**config.mk**
```make
export PLATFORM = ihp-sg13g2
export DESIGN_NAME = data_descr_sched_rb
export DESIGN_NICKNAME = d
export VERILOG_FILES = /design/src/rtl/data_descr_sched_rb.sv
export SDC_FILE = /design/constraint.sdc
export NUM_CORES = 1
export LEC_CHECK = 0
export BUFFER_PORTS_ARGS = -buffer_cell sg13g2_buf_4
export CORE_MARGIN = 30
export CORE_UTILIZATION = 59
export CTS_CLUSTER_DIAMETER = 150
export CTS_CLUSTER_SIZE = 5
export DETAILED_ROUTE_END_ITERATION = 8
export PLACE_DENSITY = 0.83
export SYNTH_ARGS = -nofsm -noshare
export SYNTH_HDL_FRONTEND = slang
export SYNTH_SLANG_ARGS = --single-unit
```
**constraint.sdc**
```tcl
create_clock -name clk -period 4.34 [get_ports clk]
set_clock_uncertainty 0.15 [all_clocks]
set_input_delay 0.651 -clock clk [delete_from_list [all_inputs] [get_ports clk]]
set_output_delay 0.651 -clock clk [all_outputs]
set_load 0.02 [all_outputs]
```
**src/rtl/data_descr_sched_rb.sv**
```systemverilog
// Descriptor scheduler for the ring-buffer read packeter: waits for a full burst
// to be resident, issues a {addr,discard}/len_m1 descriptor, then frees ring space in completion order.
module data_descr_sched_rb #(
    parameter int RAM_ADDR_WIDTH = 18,
    parameter int DATA_BITS      = 3,
    parameter int OUT_DEPTH_BITS = 3,
    parameter int TIMEOUT_BITS   = 16
) (
    input  logic                               clk,
    input  logic                               rst,
    input  logic [TIMEOUT_BITS-1:0]            cfg_timeout,
    input  logic                               s_cmd_valid,
    output logic                               s_cmd_ready,
    input  logic [RAM_ADDR_WIDTH-1:0]          s_cmd_len_m1,
    input  logic                               s_cmd_discard,
    input  logic [RAM_ADDR_WIDTH:0]            s_wptr,
    output logic                               m_descr_valid,
    input  logic                               m_descr_ready,
    output logic [RAM_ADDR_WIDTH+1-DATA_BITS:0] m_descr_addr,
    output logic [RAM_ADDR_WIDTH-1:0]          m_descr_data,
    input  logic                               s_done_valid,
    output logic [RAM_ADDR_WIDTH:0]            m_rptr,
    output logic [OUT_DEPTH_BITS:0]            m_outstanding,
    output logic [31:0]                        stat_issued,
    output logic [31:0]                        stat_underrun
);

    localparam int PW    = RAM_ADDR_WIDTH + 1;
    localparam int DEPTH = 1 << OUT_DEPTH_BITS;

    localparam logic [OUT_DEPTH_BITS:0]   CNT_ONE = 1;
    localparam logic [OUT_DEPTH_BITS-1:0] PTR_ONE = 1;
    localparam logic [TIMEOUT_BITS-1:0]   TMO_ONE = 1;

    typedef enum logic [1:0] {
        S_IDLE  = 2'd0,
        S_WAIT  = 2'd1,
        S_ISSUE = 2'd2
    } state_t;

    state_t                          r_state;
    state_t                          w_state_nxt;
    logic [PW-1:0]                   r_wptr;
    logic [PW-1:0]                   r_iptr;
    logic [PW-1:0]                   r_rptr;
    logic [TIMEOUT_BITS-1:0]         r_cnt;
    logic [RAM_ADDR_WIDTH-1:0]       r_len_m1;
    logic                            r_disc;
    logic [PW-1:0]                   r_span;
    logic                            r_descr_valid;
    logic [RAM_ADDR_WIDTH+1-DATA_BITS:0] r_descr_addr;
    logic [RAM_ADDR_WIDTH-1:0]       r_descr_data;
    logic [PW-1:0]                   r_descr_span;
    logic [PW-1:0]                   r_fifo [DEPTH];
    logic [OUT_DEPTH_BITS-1:0]       r_wr_ptr;
    logic [OUT_DEPTH_BITS-1:0]       r_rd_ptr;
    logic [OUT_DEPTH_BITS:0]         r_count;
    logic [31:0]                     r_stat_issued;
    logic [31:0]                     r_stat_underrun;

    logic [PW-1:0] w_span_in;
    logic [PW-1:0] w_avail;
    logic          w_has_data;
    logic          w_tmo_hit;
    logic          w_cmd_ready;
    logic          w_cmd_fire;
    logic          w_descr_fire;
    logic          w_push;
    logic          w_pop;
    logic          w_issue_data;
    logic          w_issue_tmo;
    logic          w_cnt_inc;

    // Span rounds the burst up to whole RAM beats; a full-ring burst needs the extra wrap bit.
    assign w_span_in    = (PW'(s_cmd_len_m1 >> DATA_BITS) + PW'(1)) << DATA_BITS;
    assign w_avail      = r_wptr - r_iptr;
    assign w_has_data   = (w_avail >= r_span);
    assign w_tmo_hit    = (cfg_timeout != '0) && (r_cnt == (cfg_timeout - TMO_ONE));
    assign w_cmd_ready  = (r_state == S_IDLE) && (r_count[OUT_DEPTH_BITS] == 1'b0);
    assign w_cmd_fire   = s_cmd_valid && w_cmd_ready;
    assign w_descr_fire = r_descr_valid && m_descr_ready;
    assign w_push       = w_descr_fire;
    // A done pulse against an empty FIFO is spurious and must not move the read pointer.
    assign w_pop        = s_done_valid && (r_count != '0);

    always_comb begin
        w_state_nxt  = r_state;
        w_issue_data = 1'b0;
        w_issue_tmo  = 1'b0;
        w_cnt_inc    = 1'b0;
        case (r_state)
            S_IDLE: begin
                if (w_cmd_fire) w_state_nxt = S_WAIT;
            end
            S_WAIT: begin
                if (w_has_data) begin
                    w_issue_data = 1'b1;
                    w_state_nxt  = S_ISSUE;
                end else if (w_tmo_hit) begin
                    w_issue_tmo = 1'b1;
                    w_state_nxt = S_ISSUE;
                end else begin
                    w_cnt_inc = 1'b1;
                end
            end
            S_ISSUE: begin
                if (w_descr_fire) w_state_nxt = S_IDLE;
            end
            default: w_state_nxt = S_IDLE;
        endcase
    end

    always_ff @(posedge clk or posedge rst) begin
        if (rst) begin
            r_state         <= S_IDLE;
            r_wptr          <= '0;
            r_iptr          <= '0;
            r_rptr          <= '0;
            r_cnt           <= '0;
            r_descr_valid   <= 1'b0;
            r_wr_ptr        <= '0;
            r_rd_ptr        <= '0;
            r_count         <= '0;
            r_stat_issued   <= '0;
            r_stat_underrun <= '0;
        end else begin
            r_state <= w_state_nxt;
            r_wptr  <= s_wptr;

            if (w_cmd_fire)     r_cnt <= '0;
            else if (w_cnt_inc) r_cnt <= r_cnt + TMO_ONE;

            if (w_issue_data || w_issue_tmo) r_descr_valid <= 1'b1;
            else if (w_descr_fire)           r_descr_valid <= 1'b0;

            if (w_descr_fire) begin
                r_iptr        <= r_iptr + r_descr_span;
                r_stat_issued <= r_stat_issued + 32'd1;
            end
            if (w_issue_tmo) r_stat_underrun <= r_stat_underrun + 32'd1;

            if (w_push) r_wr_ptr <= r_wr_ptr + PTR_ONE;
            if (w_pop) begin
                r_rd_ptr <= r_rd_ptr + PTR_ONE;
                r_rptr   <= r_rptr + r_fifo[r_rd_ptr];
            end

            case ({w_push, w_pop})
                2'b10:   r_count <= r_count + CNT_ONE;
                2'b01:   r_count <= r_count - CNT_ONE;
                default: r_count <= r_count;
            endcase
        end
    end

    // Command and descriptor payload: only meaningful while qualified by the FSM, so no reset.
    always_ff @(posedge clk) begin
        if (w_cmd_fire) begin
            r_len_m1 <= s_cmd_len_m1;
            r_disc   <= s_cmd_discard;
            r_span   <= w_span_in;
        end
        if (w_issue_data) begin
            r_descr_addr <= {r_iptr[PW-1:DATA_BITS], r_disc};
            r_descr_data <= r_len_m1;
            r_descr_span <= r_span;
        end else if (w_issue_tmo) begin
            // Starved burst becomes a zero-span discard so iptr stays in step with the producer.
            r_descr_addr <= {r_iptr[PW-1:DATA_BITS], 1'b1};
            r_descr_data <= r_len_m1;
            r_descr_span <= '0;
        end
        if (w_push) r_fifo[r_wr_ptr] <= r_descr_span;
    end

    assign s_cmd_ready   = w_cmd_ready;
    assign m_descr_valid = r_descr_valid;
    assign m_descr_addr  = r_descr_addr;
    assign m_descr_data  = r_descr_data;
    assign m_rptr        = r_rptr;
    assign m_outstanding = r_count;
    assign stat_issued   = r_stat_issued;
    assign stat_underrun = r_stat_underrun;

endmodule

```
**ihp-sg13g2_excerpts/config.mk**
```make
# Excerpt of ihp-sg13g2/config.mk
# The design's config.mk overrides what is set with ?=.
export DONT_USE_CELLS += \
sg13g2_lgcp_1 \
sg13g2_sighold \
sg13g2_slgcp_1 \
sg13g2_dfrbp_2
export CORE_MARGIN ?= 17.5
export PLACE_DENSITY ?= 0.65
export MIN_ROUTING_LAYER    ?= Metal2
export MAX_ROUTING_LAYER    ?= Metal5
```
**ihp-sg13g2_excerpts/tech.lef**
```lef
# Excerpt of ihp-sg13g2/lef/sg13g2_tech.lef
LAYER Metal1
  TYPE ROUTING ;
  DIRECTION HORIZONTAL ;
  PITCH 0.42 ;
  WIDTH 0.16 ;
END Metal1
LAYER Metal2
  TYPE ROUTING ;
  DIRECTION VERTICAL ;
  PITCH 0.48 ;
  WIDTH 0.20 ;
END Metal2
LAYER Metal3
  TYPE ROUTING ;
  DIRECTION HORIZONTAL ;
  PITCH 0.42 ;
  WIDTH 0.20 ;
END Metal3
LAYER Metal4
  TYPE ROUTING ;
  DIRECTION VERTICAL ;
  PITCH 0.48 ;
  WIDTH 0.20 ;
END Metal4
LAYER Metal5
  TYPE ROUTING ;
  DIRECTION HORIZONTAL ;
  PITCH 0.42 ;
  WIDTH 0.20 ;
END Metal5
# Excerpt of ihp-sg13g2/lef/sg13g2_stdcell.lef
SITE CoreSite
  CLASS CORE ;
  SIZE 0.48 BY 3.78 ;
END CoreSite
```
**ihp-sg13g2_excerpts/setRC.tcl**
```tcl
# Excerpt of ihp-sg13g2/setRC.tcl
# kohm/um and pF/um, for estimates until the routed wires are extracted.
set_layer_rc -layer Metal2 -resistance 2.53519E-03 -capacitance 1.69121E-04
set_layer_rc -layer Metal3 -resistance 1.54329E-03 -capacitance 1.82832E-04
set_layer_rc -layer Metal4 -resistance 6.31424E-04 -capacitance 1.66454E-04
set_layer_rc -layer Metal5 -resistance 6.84051E-04 -capacitance 8.57431E-05
set_wire_rc -signal -resistance 2.07259E-03 -capacitance 1.73072E-04
set_wire_rc -clock -resistance 2.48603E-03 -capacitance 1.44812E-04
```
**ihp-sg13g2_excerpts/cells.lib**
```liberty
/* An excerpt, not the whole library; the values are those that the flow read. Cells: for some kinds
   of gate, the type with the most instances after synthesis of the first run. Some cells of the
   worst setup path after layout of the first run are included. Some of that path's arcs have their
   delay table, in full. Where several tables fit an arc's edges, the slowest sets its delay; tables
   that set no delay on this path are left out. Everything else is left out. */
/* ihp-sg13g2/lib/sg13g2_stdcell_typ_1p20V_25C.lib */
library (sg13g2_stdcell_typ_1p20V_25C) {
  delay_model : table_lookup;
  capacitive_load_unit (1,pf);
  leakage_power_unit : "1pW";
  time_unit : "1ns";
  voltage_unit : "1V";
  nom_temperature : 25;
  nom_voltage : 1.2;
  operating_conditions (sg13g2_stdcell_typ_1p20V_25C) {
    process : 1;
    temperature : 25;
    voltage : 1.2;
  }
  lu_table_template (TIMING_DELAY_7x7ds1) {
    variable_1 : input_net_transition;
    variable_2 : total_output_net_capacitance;
  }
  cell (sg13g2_a221oi_1) {
    area : 14.5152;
    pin (Y) {
      direction : "output";
      function : "!((A1*A2)+(B1*B2)+C1)";
      timing () {
        related_pin : "C1";
        timing_sense : negative_unate;
        timing_type : combinational;
        when : "(!A1 * !A2 * B1 * !B2)";
        cell_fall (TIMING_DELAY_7x7ds1) {
          index_1 ("0.0186, 0.0966, 0.174, 0.3294, 0.6408, 1.263, 2.5074");
          index_2 ("0.001, 0.0234, 0.039, 0.0648, 0.108, 0.18, 0.3");
          values ( \
            "0.0251661, 0.0766591, 0.111326, 0.168722, 0.264718, 0.424709, 0.691215", \
            "0.0502462, 0.123242, 0.160686, 0.219104, 0.315089, 0.474931, 0.74202", \
            "0.0637931, 0.158347, 0.202122, 0.265656, 0.364101, 0.52419, 0.790467", \
            "0.0815354, 0.211204, 0.267073, 0.344023, 0.454387, 0.620766, 0.887927", \
            "0.104704, 0.288325, 0.364567, 0.465874, 0.603414, 0.796157, 1.0811", \
            "0.132301, 0.394867, 0.504128, 0.643297, 0.830224, 1.07615, 1.41609", \
            "0.161733, 0.529665, 0.689672, 0.893531, 1.15271, 1.49212, 1.93593" \
          );
        }
      }
    }
    pin (A1) {
      direction : "input";
      capacitance : 0.00296655;
      rise_capacitance : 0.00294125;
      fall_capacitance : 0.00299185;
    }
    pin (A2) {
      direction : "input";
      capacitance : 0.00300247;
      rise_capacitance : 0.00305076;
      fall_capacitance : 0.00295419;
    }
    pin (B1) {
      direction : "input";
      capacitance : 0.00292453;
      rise_capacitance : 0.00291621;
      fall_capacitance : 0.00293285;
    }
    pin (B2) {
      direction : "input";
      capacitance : 0.00302059;
      rise_capacitance : 0.00308525;
      fall_capacitance : 0.00295594;
    }
    pin (C1) {
      direction : "input";
      capacitance : 0.0028559;
      rise_capacitance : 0.00293337;
      fall_capacitance : 0.00277843;
    }
  }
  cell (sg13g2_buf_1) {
    area : 7.2576;
    cell_leakage_power : 110.317;
    pin (X) {
      direction : "output";
      function : "A";
    }
    pin (A) {
      direction : "input";
      capacitance : 0.00226339;
      rise_capacitance : 0.00229273;
      fall_capacitance : 0.00223405;
    }
  }
  cell (sg13g2_buf_2) {
    area : 9.072;
    pin (X) {
      direction : "output";
      function : "A";
      timing () {
        related_pin : "A";
        timing_sense : positive_unate;
        timing_type : combinational;
        cell_rise (TIMING_DELAY_7x7ds1) {
          index_1 ("0.0186, 0.0966, 0.174, 0.3294, 0.6408, 1.263, 2.5074");
          index_2 ("0.001, 0.0468, 0.078, 0.1296, 0.216, 0.36, 0.6");
          values ( \
            "0.0560683, 0.126202, 0.169967, 0.241918, 0.362315, 0.562233, 0.895548", \
            "0.0935084, 0.164723, 0.20844, 0.280341, 0.400506, 0.601202, 0.934418", \
            "0.117733, 0.190429, 0.234213, 0.306203, 0.42641, 0.626761, 0.960431", \
            "0.152792, 0.229717, 0.272788, 0.344359, 0.46425, 0.664215, 0.997503", \
            "0.200937, 0.287749, 0.330368, 0.401223, 0.520785, 0.719891, 1.05289", \
            "0.26609, 0.368462, 0.411913, 0.48229, 0.601108, 0.800279, 1.13212", \
            "0.354724, 0.48041, 0.528316, 0.600564, 0.719995, 0.917843, 1.24889" \
          );
        }
      }
    }
    pin (A) {
      direction : "input";
      capacitance : 0.00261926;
      rise_capacitance : 0.002663;
      fall_capacitance : 0.00257552;
    }
  }
  cell (sg13g2_dfrbpq_1) {
    area : 48.9888;
    cell_leakage_power : 510.516;
    pin (Q) {
      direction : "output";
      function : "IQ";
    }
    pin (CLK) {
      direction : "input";
      capacitance : 0.00276968;
      rise_capacitance : 0.00296935;
      fall_capacitance : 0.00253673;
    }
    pin (D) {
      direction : "input";
      capacitance : 0.00141962;
      rise_capacitance : 0.00140953;
      fall_capacitance : 0.00142972;
    }
    pin (RESET_B) {
      direction : "input";
      capacitance : 0.00508666;
      rise_capacitance : 0.00509659;
      fall_capacitance : 0.00507838;
    }
    ff (IQ,IQN) {
      clear : "RESET_B'";
      clocked_on : "CLK";
      next_state : "D";
    }
  }
  cell (sg13g2_mux2_1) {
    area : 18.144;
    cell_leakage_power : 246.339;
    pin (X) {
      direction : "output";
      function : "(!S*A0)+(S*A1)";
    }
    pin (A0) {
      direction : "input";
      capacitance : 0.00278055;
      rise_capacitance : 0.00282301;
      fall_capacitance : 0.00273808;
    }
    pin (A1) {
      direction : "input";
      capacitance : 0.00288461;
      rise_capacitance : 0.0029269;
      fall_capacitance : 0.00284232;
    }
    pin (S) {
      direction : "input";
      capacitance : 0.00505031;
      rise_capacitance : 0.00509659;
      fall_capacitance : 0.00500403;
    }
  }
  cell (sg13g2_nor2_1) {
    area : 7.2576;
    cell_leakage_power : 82.9235;
    pin (Y) {
      direction : "output";
      function : "!(A+B)";
    }
    pin (A) {
      direction : "input";
      capacitance : 0.00304068;
      rise_capacitance : 0.00301218;
      fall_capacitance : 0.00306918;
    }
    pin (B) {
      direction : "input";
      capacitance : 0.00291906;
      rise_capacitance : 0.00299277;
      fall_capacitance : 0.00284534;
    }
  }
  cell (sg13g2_o21ai_1) {
    area : 9.072;
    pin (Y) {
      direction : "output";
      function : "!((A1+A2)*B1)";
      timing () {
        related_pin : "A2";
        timing_sense : negative_unate;
        timing_type : combinational;
        cell_fall (TIMING_DELAY_7x7ds1) {
          index_1 ("0.0186, 0.0966, 0.174, 0.3294, 0.6408, 1.263, 2.5074");
          index_2 ("0.001, 0.0234, 0.039, 0.0648, 0.108, 0.18, 0.3");
          values ( \
            "0.0393224, 0.133673, 0.19786, 0.304057, 0.481726, 0.777599, 1.27088", \
            "0.0625656, 0.168741, 0.233757, 0.340186, 0.518086, 0.81456, 1.30742", \
            "0.0752713, 0.197652, 0.26575, 0.373535, 0.551716, 0.848064, 1.34173", \
            "0.0903018, 0.244209, 0.320506, 0.435625, 0.617644, 0.914489, 1.40805", \
            "0.105905, 0.314431, 0.408094, 0.540585, 0.739224, 1.04678, 1.54334", \
            "0.119384, 0.412472, 0.536391, 0.703169, 0.938571, 1.28172, 1.80436", \
            "0.127418, 0.532428, 0.707497, 0.935265, 1.23622, 1.65535, 2.25106" \
          );
        }
      }
    }
    pin (A1) {
      direction : "input";
      capacitance : 0.00337155;
      rise_capacitance : 0.00346418;
      fall_capacitance : 0.00327892;
    }
    pin (A2) {
      direction : "input";
      capacitance : 0.0033406;
      rise_capacitance : 0.00352754;
      fall_capacitance : 0.00315366;
    }
    pin (B1) {
      direction : "input";
      capacitance : 0.00320963;
      rise_capacitance : 0.00329962;
      fall_capacitance : 0.00311964;
    }
  }
  cell (sg13g2_xnor2_1) {
    area : 14.5152;
    cell_leakage_power : 194.767;
    pin (Y) {
      direction : "output";
      function : "!(A^B)";
    }
    pin (A) {
      direction : "input";
      capacitance : 0.00562179;
      rise_capacitance : 0.00565498;
      fall_capacitance : 0.0055886;
    }
    pin (B) {
      direction : "input";
      capacitance : 0.00508831;
      rise_capacitance : 0.00510961;
      fall_capacitance : 0.00506701;
    }
  }
}
```
# The excerpt's cells in the synthesized netlist of the first run
synth_cells_by_type:
  columns: ["lib_cell", "n", "total_area_um2"]
  rows:
  - ["dfrbpq_1", 355, 17391.0]
  - ["mux2_1", 202, 3665.1]
  - ["xnor2_1", 126, 1828.9]
  - ["buf_1", 124, 899.9]
  - ["nor2_1", 99, 718.5]
  - ["o21ai_1", 63, 571.5]
  - ["a221oi_1", 16, 232.2]
  - ["buf_2", 12, 108.9]
  - ["other types (32)", 624, 7240.8]
  - ["all cells", 1621, 32656.9]

# Cell delays on the worst setup path of the routed design of the first run
# Loads are pin plus wire capacitance. Wire resistance can move a delay away from a plain table lookup.
layout_launch:
  path_type: "register -> register"
  launch_clock_arrival_ns: 0.3956
layout_arcs:
  columns: ["lib_cell", "pins", "edges", "wire_delay_in_ns", "input_transition_ns", "fanout", "load_cap_pF", "arc_delay_ns"]
  rows:
  - ["dfrbpq_1", "CLK->Q", "rise->fall", 0.0000, 0.0209, 7, 0.0414, 0.2497]
  - ["nand2b_2", "A_N->Y", "fall->fall", 0.0009, 0.1319, 2, 0.0071, 0.1483]
  - ["a221oi_1", "B1->Y", "fall->rise", 0.0000, 0.0445, 3, 0.0122, 0.2050]
  - ["o21ai_1", "A2->Y", "rise->fall", 0.0001, 0.2118, 2, 0.0086, 0.1228]
  - ["a221oi_1", "B1->Y", "fall->rise", 0.0001, 0.0803, 3, 0.0157, 0.2495]
  - ["o21ai_1", "A2->Y", "rise->fall", 0.0003, 0.2544, 2, 0.0129, 0.1565]
  - ["a21oi_2", "A1->Y", "fall->rise", 0.0001, 0.1118, 6, 0.0367, 0.1835]
  - ["nor2_2", "B->Y", "rise->fall", 0.0006, 0.1745, 4, 0.0184, 0.0986]
  - ["a21o_1", "A1->X", "fall->fall", 0.0001, 0.0694, 1, 0.0047, 0.1220]
  - ["a221oi_1", "A2->Y", "fall->rise", 0.0000, 0.0320, 2, 0.0092, 0.1968]
  - ["nand3_1", "C->Y", "rise->fall", 0.0000, 0.1836, 1, 0.0070, 0.1421]
  - ["a21oi_2", "A2->Y", "fall->rise", 0.0001, 0.0954, 1, 0.0050, 0.0904]
  - ["a221oi_1", "C1->Y", "rise->fall", 0.0001, 0.0548, 1, 0.0041, 0.0452]
  - ["o21ai_1", "A2->Y", "fall->rise", 0.0000, 0.0740, 3, 0.0333, 0.3092]
  - ["a21oi_2", "A2->Y", "rise->fall", 0.0015, 0.3500, 5, 0.0215, 0.1818]
  - ["and2_1", "B->X", "fall->fall", 0.0005, 0.1171, 8, 0.0404, 0.1996]
  - ["nor2b_2", "A->Y", "fall->rise", 0.0002, 0.1308, 8, 0.0678, 0.2766]
  - ["buf_4", "A->X", "rise->rise", 0.0014, 0.2923, 8, 0.0656, 0.2323]
  - ["buf_2", "A->X", "rise->rise", 0.0025, 0.0876, 8, 0.0601, 0.1786]
  - ["mux2_1", "S->X", "rise->fall", 0.0004, 0.1289, 1, 0.0055, 0.1941]
layout_path_end:
  arrival_ns: 3.9870
  required_time_ns: 4.4667
  path_slack_ns: 0.4797

==> results of run 1 <==
[path summary, 6_finish.rpt]
check,startpoint,end,slack (ns),depth (start not counted)
max in group asynchronous,rst,r_wptr[7]$_DFF_PP0_,2.74,5
worst min-delay path,m_rptr[18]$_DFFE_PP0P_,m_rptr[18]$_DFFE_PP0P_,0.12,1
min in group asynchronous,rst,stat_underrun[25]$_DFFE_PP0P_,0.45,2
worst max register to register,r_iptr[4]$_DFFE_PP0P_,m_descr_data[6]$_DFFE_PP_,0.48,19
worst max-delay path,r_iptr[4]$_DFFE_PP0P_,m_descr_data[6]$_DFFE_PP_,0.48,19
worst min register to register,m_rptr[18]$_DFFE_PP0P_,m_rptr[18]$_DFFE_PP0P_,0.12,1
[logic make-up after synthesis]
logic type | count (synthesis)
AND/OR/NAND/NOR | 446
AO/OA/AOI/OAI | 166
multiplexers | 233
buffers and inverters | 233
flip-flops | 355
XOR/XNOR | 186
other | 2
[registers in the layout, summed over array words and instances (netlist names), 4 cells and up]
name / cells
r_wptr: 16
r_descr_span: 16
stat_issued: 32
r_len_m1: 18
m_rptr: 16
m_outstanding: 4
m_descr_data: 18
stat_underrun: 32
r_fifo: 128
r_cnt: 16
r_span: 16
r_iptr: 16
m_descr_addr: 17
[per-layer routing]
layer   global-route usage [%]  up-vias
Metal2                    22.7     5603
Metal4                   0.111        0
Metal3                    13.1      278
Metal1                       -     6441
Metal5                       0        -
[synthesized netlist by cell type, drive strengths merged]
library cell	instances
and2	42
or2	11
buf	156
a22oi	13
and3	4
a21oi	45
and4	7
or3	2
a21o	29
tiehi	1
xor2	60
o21ai	63
xnor2	126
inv	77
tielo	1
nand3	45
nor4	19
nand3b	10
mux4	31
a221oi	16
nand2b	21
mux2	202
nand4	18
nand2	90
nor2b	25
dfrbpq	355
or4	4
nor3	44
nor2	104
[critical path, cell delays in order, from the launching register on]
cell,delay [ns]
dfrbpq_1,0.25
nand2b_2,0.15
a221oi_1,0.20
o21ai_1,0.12
a221oi_1,0.25
o21ai_1,0.16
a21oi_2,0.18
nor2_2,0.10
a21o_1,0.12
a221oi_1,0.20
nand3_1,0.14
a21oi_2,0.09
a221oi_1,0.05
o21ai_1,0.31
a21oi_2,0.18
and2_1,0.20
nor2b_2,0.28
buf_4,0.23
buf_2,0.18
mux2_1,0.19
[layout make-up]
cell class / count / area share (%)
inverters: 77 / 1.04
tie cells: 217 / 3.90
flip-flops and latches: 355 / 43.0
clock buffers: 97 / 10.8
multi-input cells: 1031 / 33.0
repair buffers: 280 / 8.22
[power groups by stage]
stage / clock network (µW) / registers (µW) / logic, µW
3_3_place_gp: 0 / 6550 / 3490
3_5_place_dp: 0 / 6600 / 3600
6_report: 4430 / 6580 / 3650
4_1_cts: 4460 / 6580 / 3660
5_1_grt: 4590 / 6680 / 3970
2_1_floorplan: 0 / 6440 / 2880
[metrics by stage]
step                      worst slack, ns  std cells  instance area [µm²]
after floorplan                     0.925       1836                34200
after global placement              0.467       1960                36100
after detailed placement            0.427       1960                36100
after CTS                           0.488       2057                40400
after global routing                0.158       2057                40400
final                               0.480       2057                40400
==> impl_metrics.yaml, run 1 <==
outcome:
  status: "finished, violations left"
  violations: "fanout limit"
grt:
  grt_pass1_wl_um: 91500
  grt_max_degree: 17
  track_usage_pct: 8.73
  grt_remaining_overflow: 0
  antenna_found_initial: 0
  grt_pass1_vias: 12700
routing:
  via_per_inst: 5.99
  first_pass_iters: 4
  metal3_length_um: 24700
  remaining_drc_errors: 0
  antenna_left: 0
  via_count: 12300
  wl_per_cell_um: 28.8
  drt_iter0_markers: 564
  top_layer_used: "Metal4"
  wl_metal4_um: 1730
  wl_metal2_um: 32900
  wl_um: 59300
pwr:
  switching_share_pct: 24.1
  irDropWorstVdd_v: 0.00462
  finalPower_uw: 14700
  power.leakage_uw: 1.28
  internal_power_uw: 11100
  power.switching_uw: 3530
  p_comb_share_pct: 24.9
  seq_power_share_pct: 44.9
  clkPwrFrac_pct: 30.2
  power_density_mw_per_mm2: 363
synth:
  synth_top_area_share_pct: 53.3
  synth_xor_area_share_pct: 8.27
  synth_compound_area_share_pct: 5.35
  synth_top_area_cell: "dfrbpq_1"
  synthSimpleGateAreaFrac_pct: 12.4
  synth_seq_cells: 355
  synthTopCellsByArea: "dfrbpq_1 53%, mux2_1 11%, xnor2_1 5.6%"
  netlist_area_mm2: 0.0327
  synthMuxAreaShare_pct: 14.8
  yosysUniqueCellTypes: 40
  yosysSeqAreaShare_pct: 53.3
  syn_inst: 1621
  avgSynthCellArea_um2: 20.1
  synth_comb_area_leader: "multiplexers"
  synth_warnings: 1
floorplan:
  die_y_um: 295
  chipWidth_um: 295
  design.die.area_mm2: 0.0872
  initial_core_util_pct: 59.4
  core-area_mm2: 0.0550
  tap_cells: 0
  num_rows: 62
  io_pins: 183
placed_design:
  gp_congestion: 0.533
  numPortBuffers: 176
  dp_hpwl_um: 44300
sta:
  relSlewSlack_pct: 61.9
  drv_slew: 0
  drv_fanout: 1
  period_share_pct: 88.9
  setup_tns_ns: 0
  hold_violations: 0
  tightest_slew_ns: 0.955
  period_needed_ns: 3.86
  rsz0062_at_grt: "no"
  setup_viol: 0
  max_freq_mhz: 259
  holdWs_ns: 0.123
cells_and_area:
  fin_util_pct: 73.5
  layout_commonest_cell: "dfrbpq_1"
  drive_gt1_share_pct: 15.0
  layout_common_cells: "355 x dfrbpq_1, 214 x tiehi, 202 x mux2_1"
  diodes: 0
  fill_cells: 2094
  area_growth_pct: 23.8
  multi_input_area_mm2: 0.0133
  seq_area_mm2: 0.0174
  final_nets: 2109
clock_tree:
  cts_hold_buf: 0
  post-cts-setup-buffers: 0
  root_buffer: "buf_8"
  cts_tree: "done"
  clock_sinks: 355
  clk_pin_slew_ns: 0.02
  clkLatencyLatePin_ns: 0.40
  htree_levels: 4
  cts_buffers: 88
  cts_buffer_depth: 3
  ctsResizeCount: 0
worst_setup_path:
  critPathArrivalTime_ns: 3.99
  required_ns: 4.47
  end_kind: "flip-flop"
  startpoint_type: "flip-flop"
  cp_max_fo: 8
  critPathKind: "reg -> reg"
hold_path:
  hp-class: "reg -> reg"
flow_run:
  drv_cap: 0
No activity file was read; power rests on OpenSTA's default activity.
==> run 2, diff against run 1 <==
- REMOVE_ABC_BUFFERS: not set -> 1
==> run 2 against run 1 <==
Effect of this change: the flow still finishes with violations (fanout limit); hold slack improved by 0.0011 ns; setup slack improved by 0.20 ns; fmax rose by 5.4%; critical path depth did not move; sequential cell count did not move; combinational power barely moved.
==> impl_metrics.yaml, run 2 (synthesis gave the netlist of run 1 again) <==
floorplan:
  core-area_mm2: 0.0550
  num_rows: 62
  tap_cells: 0
  design.die.area_mm2: 0.0872
  chipWidth_um: 295
  io_pins: 183
  die_y_um: 295
  initial_core_util_pct: 59.4
clock_tree:
  htree_levels: 4
  clk_pin_slew_ns: 0.02
  post-cts-setup-buffers: 0
  cts_hold_buf: 0
  cts_buffers: 88
  cts_tree: "done"
  cts_buffer_depth: 3
  root_buffer: "buf_8"
  clock_sinks: 355
  clkLatencyLatePin_ns: 0.39
  ctsResizeCount: 0
sta:
  period_needed_ns: 3.66
  fin_ws_ns: 0.677
  hold_violations: 0
  setup_tns_ns: 0
  period_share_pct: 84.4
  rsz0062_at_grt: "no"
  drv_fanout: 1
  tightest_slew_ns: 0.778
  max_freq_mhz: 273
  drv_slew: 0
  relSlewSlack_pct: 69.0
  setup_viol: 0
outcome:
  violations: "fanout limit"
  status: "finished, violations left"
hold_path:
  hold_depth: 1
  hold_end: "m_rptr[18]$_DFFE_PP0P_"
  hp-class: "reg -> reg"
  hp-start: "m_rptr[18]$_DFFE_PP0P_"
flow_run:
  drv_cap: 0
worst_setup_path:
  cp_num_buf_inv: 2
  startpoint_type: "flip-flop"
  crit_chain: "nand2b_2, a221oi_1, o21ai_1, a221oi_1, o21ai_1, a21oi_2, nor2_2, a21o_1, a221oi_1, nand3_1, a21oi_2, a221oi_1, o21ai_1, a21oi_2, and2_1, nor2b_2, buf_2, buf_1, mux2_1"
  reg2reg_setup_slack_ns: 0.68
  path_common_cell: "a221oi_1"
  worstReg2RegEnd: "m_descr_addr[3]$_DFFE_PP_"
  cp_max_fo: 8
  critPathArrivalTime_ns: 3.79
  critPathKind: "reg -> reg"
  required_ns: 4.46
  cpPeakStageDelay_ns: 0.24
  timing.rr.start: "r_iptr[4]$_DFFE_PP0P_"
  reg2reg_depth: 19
  cp.depth: 19
  path_delay_family: "compound AO/OA/AOI/OAI gates"
  crit_slowest_cell: "dfrbpq_1"
  end_kind: "flip-flop"
cells_and_area:
  top_register: "r_fifo"
  area_growth_pct: 23.9
  fill_cells: 2132
  final_nets: 2114
  largest_register_ffs: 128
  layout_commonest_cell: "dfrbpq_1"
  fin_util_pct: 73.6
  instances_no_fill: 2062
  drive_gt1_share_pct: 14.9
  layout_common_cells: "355 x dfrbpq_1, 214 x tiehi, 202 x mux2_1"
  diodes: 0
routing:
  remaining_drc_errors: 0
  via_count: 12200
  drt_iter0_markers: 541
  wl_per_cell_um: 27.9
  antenna_left: 0
  wl_um: 57600
  via_per_inst: 5.90
  first_pass_iters: 4
pwr:
  finalPower_uw: 14600
  power.leakage_uw: 1.27
  irDropWorstVdd_v: 0.00768
  power_density_mw_per_mm2: 361
grt:
  grt_max_degree: 17
  track_usage_pct: 8.45
  grt_pass1_wl_um: 89000
  antenna_found_initial: 0
  grt_pass1_vias: 12700
  grt_remaining_overflow: 0
placed_design:
  pre_cts_slack_ns: 0.472
  numPortBuffers: 176
  dp_hpwl_um: 42900
  place_inst: 1965
  gp_congestion: 0.523
-- run 2: cell types whose count changed in the layout (fill, tap and decap cells not counted) --
cell,change
buf_1,+5
-- run 2: cell type report --
type	instances	area, µm²	share of cell area, %
timing repair buffer	285	3360	8.30
inverter	77	421	1.04
multi-input combinational	1031	13300	33.0
tie	217	1570	3.89
sequential	355	17400	43.0
clock buffer	97	4380	10.8
-- run 2: power breakdown --
part | switching (µW) | internal (µW) | total [µW]
combinational | 1690 | 1940 | 3630
sequential | 573 | 5990 | 6560
clock | 1200 | 3210 | 4410
-- run 2: worst max-delay path by stage --
| stage | from | to |
|---|---|---|
| after floorplan | cfg_timeout[1] | stat_underrun[23]$_DFFE_PP0P_ |
| after global placement | cfg_timeout[1] | m_descr_addr[7]$_DFFE_PP_ |
| after detailed placement | cfg_timeout[1] | m_descr_addr[3]$_DFFE_PP_ |
| after CTS | r_iptr[4]$_DFFE_PP0P_ | m_descr_addr[3]$_DFFE_PP_ |
| after global routing | r_iptr[4]$_DFFE_PP0P_ | m_descr_addr[7]$_DFFE_PP_ |
| final | r_iptr[4]$_DFFE_PP0P_ | m_descr_addr[3]$_DFFE_PP_ |
-- run 2: metal layers --
layer | vias up | GRT usage [%] | routed length, µm
Metal1 | 6462 | - | -
Metal2 | 5464 | 22.2 | 32700
Metal3 | 241 | 12.4 | 23400
Metal4 | 0 | 0.227 | 1520
Metal5 | - | 0 | 0
-- run 2: through the flow --
stage / instance area (µm²) / hold WS, ns
global placement: 36100 / 0.122
floorplan: 32700 / 0.112
finish: 40500 / 0.124
detailed placement: 36100 / 0.122
CTS: 40500 / 0.129
global route: 40500 / 0.143
-- run 2: worst register-to-register path, stage by stage (launching register included) --
cell	delay (ns)
dfrbpq_1	0.24
nand2b_2	0.15
a221oi_1	0.23
o21ai_1	0.12
a221oi_1	0.22
o21ai_1	0.15
a21oi_2	0.17
nor2_2	0.10
a21o_1	0.12
a221oi_1	0.19
nand3_1	0.14
a21oi_2	0.09
a221oi_1	0.05
o21ai_1	0.21
a21oi_2	0.15
and2_1	0.20
nor2b_2	0.20
buf_2	0.20
buf_1	0.24
mux2_1	0.21
==> run 3, diff against run 2 <==
- CORE_UTILIZATION: 59 -> 53
- PLACE_DENSITY: 0.83 -> 0.79
- clock period: 4.34 -> 3.2 ns (I/O delays scaled with it)
==> run 3 against run 2 <==
Effect of this change: the run ends with fanout limit, setup timing unresolved; global-route usage down 0.33 points; total power up 39%; setup slack worse by 0.71 ns; count of clock-buffer cells in the layout unchanged; via count up 3.2%; non-clock buffer count up 88.
==> impl_metrics.yaml, run 3 (synthesis gave the netlist of run 1 again) <==
grt:
  grt_remaining_overflow: 0
  grt_max_degree: 17
  antenna_found_initial: 0
  track_usage_pct: 8.12
  grt_pass1_wl_um: 91400
  grt_pass1_vias: 13000
cells_and_area:
  multi_input_area_mm2: 0.0134
  largest_register_ffs: 128
  area_growth_pct: 28.2
  fill_cells: 2505
  drive_gt1_share_pct: 16.9
  final_nets: 2202
  fin_util_pct: 68.8
  seq_area_mm2: 0.0174
  top_register: "r_fifo"
  diodes: 0
  fin_area_mm2: 0.0419
  layout_commonest_cell: "dfrbpq_1"
  layout_common_cells: "351 x dfrbpq_1, 214 x tiehi, 200 x mux2_1"
sta:
  period_share_pct: 101
  fin_ws_ns: -0.0307
  hold_violations: 0
  setup_tns_ns: -0.0778
  tightest_slew_ns: 0.678
  holdWs_ns: 0.0996
  relSlewSlack_pct: 73.0
  setup_viol: 7
  drv_fanout: 1
  max_freq_mhz: 310
  drv_slew: 0
  period_needed_ns: 3.23
  rsz0062_at_grt: "yes"
routing:
  wl_per_cell_um: 28.3
  remaining_drc_errors: 0
  via_count: 12600
  first_pass_iters: 5
  drt_iter0_markers: 635
  antenna_left: 0
  via_per_inst: 5.84
  wl_um: 60800
floorplan:
  die_y_um: 308
  chipWidth_um: 308
  num_rows: 65
  initial_core_util_pct: 53.7
  tap_cells: 0
  core-area_mm2: 0.0609
  io_pins: 183
  design.die.area_mm2: 0.0950
clock_tree:
  cts_buffers: 88
  clkLatencyLatePin_ns: 0.40
  clock_sinks: 355
  clk_pin_slew_ns: 0.02
  root_buffer: "buf_8"
  cts_tree: "done"
  cts_buffer_depth: 3
  htree_levels: 4
outcome:
  violations: "fanout limit, setup timing"
  status: "finished, violations left"
placed_design:
  numPortBuffers: 176
  gp_congestion: 0.517
  dpl_cell_area_mm2: 0.0365
  pre_cts_slack_ns: -0.100
  dp_hpwl_um: 44600
worst_setup_path:
  required_ns: 3.32
  critPathKind: "reg -> reg"
  worstReg2RegEnd: "stat_underrun[23]$_DFFE_PP0P_"
  timing.rr.start: "r_iptr[4]$_DFFE_PP0P_"
  critPathArrivalTime_ns: 3.35
  reg2reg_depth: 21
  startpoint: "r_iptr[4]$_DFFE_PP0P_"
  cp-endpoint: "stat_underrun[23]$_DFFE_PP0P_"
  startpoint_type: "flip-flop"
  end_kind: "flip-flop"
  reg2reg_setup_slack_ns: -0.03
  cp_max_fo: 8
hold_path:
  hp-class: "in -> reg"
pwr:
  power.leakage_uw: 1.58
  irDropWorstVdd_v: 0.00746
  power_density_mw_per_mm2: 486
flow_run:
  drv_cap: 0
[run 3: changes by cell type in the layout (fill, tap and decap cells not counted), sizes merged]
cell,previous run,this run
dlygate4sd3,0,16
buf,382,454
[run 3: worst max-delay path, stage by stage (launching register included)]
cell and delay [ns]:
dfrbpq_2 0.19, nand2b_2 0.12, a221oi_1 0.15, buf_2 0.13, o21ai_1 0.09, a221oi_1 0.16, buf_2 0.14, nor2_2 0.05
xor2_1 0.10, a221oi_1 0.12, a21o_1 0.13, a221oi_1 0.21, nor3_2 0.07, or4_1 0.21, a221oi_1 0.17, o21ai_1 0.17
a21oi_2 0.13, nand4_1 0.12, buf_4 0.13, buf_8 0.10, nor4_2 0.13, xor2_1 0.14
[run 3: power by group]
part	total, µW	internal [µW]	switching [µW]
registers	8900	8130	767
logic	5420	2970	2450
clock network	6010	4360	1650
[run 3: routing by layer]
metal	GRT usage [%]	routed length [µm]	vias to the layer above	part of all wire [%]
Metal4	0.176	1720	0	2.8
Metal5	0	0	-	0
Metal3	12.1	24200	310	40
Metal2	21.2	34900	5599	57
Metal1	-	-	6646	-
[run 3: what timing repair did]
| item | in CTS | in global routing |
|---|---|---|
| setup buffers | 3 | 34 |
| hold endpoints to repair | 15 | 1 |
| hold buffers | 15 | 1 |
| cloned | 0 | 0 |
| pin swaps | 2 | 62 |
| gates resized for setup | 1 | 65 |
| setup endpoints to repair | 47 | 104 |
[run 3: worst min path at each step]
| stage | from | end | slack [ns] | cells past startpoint |
|---|---|---|---|---|
| after global routing | m_descr_ready | m_descr_valid$_DFFE_PP0P_ | 0.06 | 2 |
| final | m_descr_ready | m_descr_valid$_DFFE_PP0P_ | 0.1 | 2 |
| after CTS | s_wptr[10] | r_wptr[10]$_DFF_PP0_ | 0.003 | 1 |
| after global placement | stat_underrun[31]$_DFFE_PP0P_ | stat_underrun[31]$_DFFE_PP0P_ | 0.12 | 1 |
| after detailed placement | stat_underrun[31]$_DFFE_PP0P_ | stat_underrun[31]$_DFFE_PP0P_ | 0.12 | 1 |
| after floorplan | r_len_m1[10]$_DFFE_PP_ | r_len_m1[10]$_DFFE_PP_ | 0.11 | 2 |
[run 3: area by class of cell]
cell class | instances | share of cell area [%]
Tie cell | 217 | 3.76
Multi-Input combinational cell | 1031 | 32.1
Inverter | 77 | 1.01
Timing Repair Buffer | 373 | 11.2
Sequential cell | 355 | 41.5
Clock buffer | 97 | 10.5
[run 3: through the flow]
| step | power (µW) | instances |
|---|---|---|
| final | 20300 | 2150 |
| after global routing | 21200 | 2150 |
| after CTS | 20100 | 2117 |
| after detailed placement | 14000 | 2002 |
| after global placement | 13700 | 2002 |
| after floorplan | 12300 | 1680 |
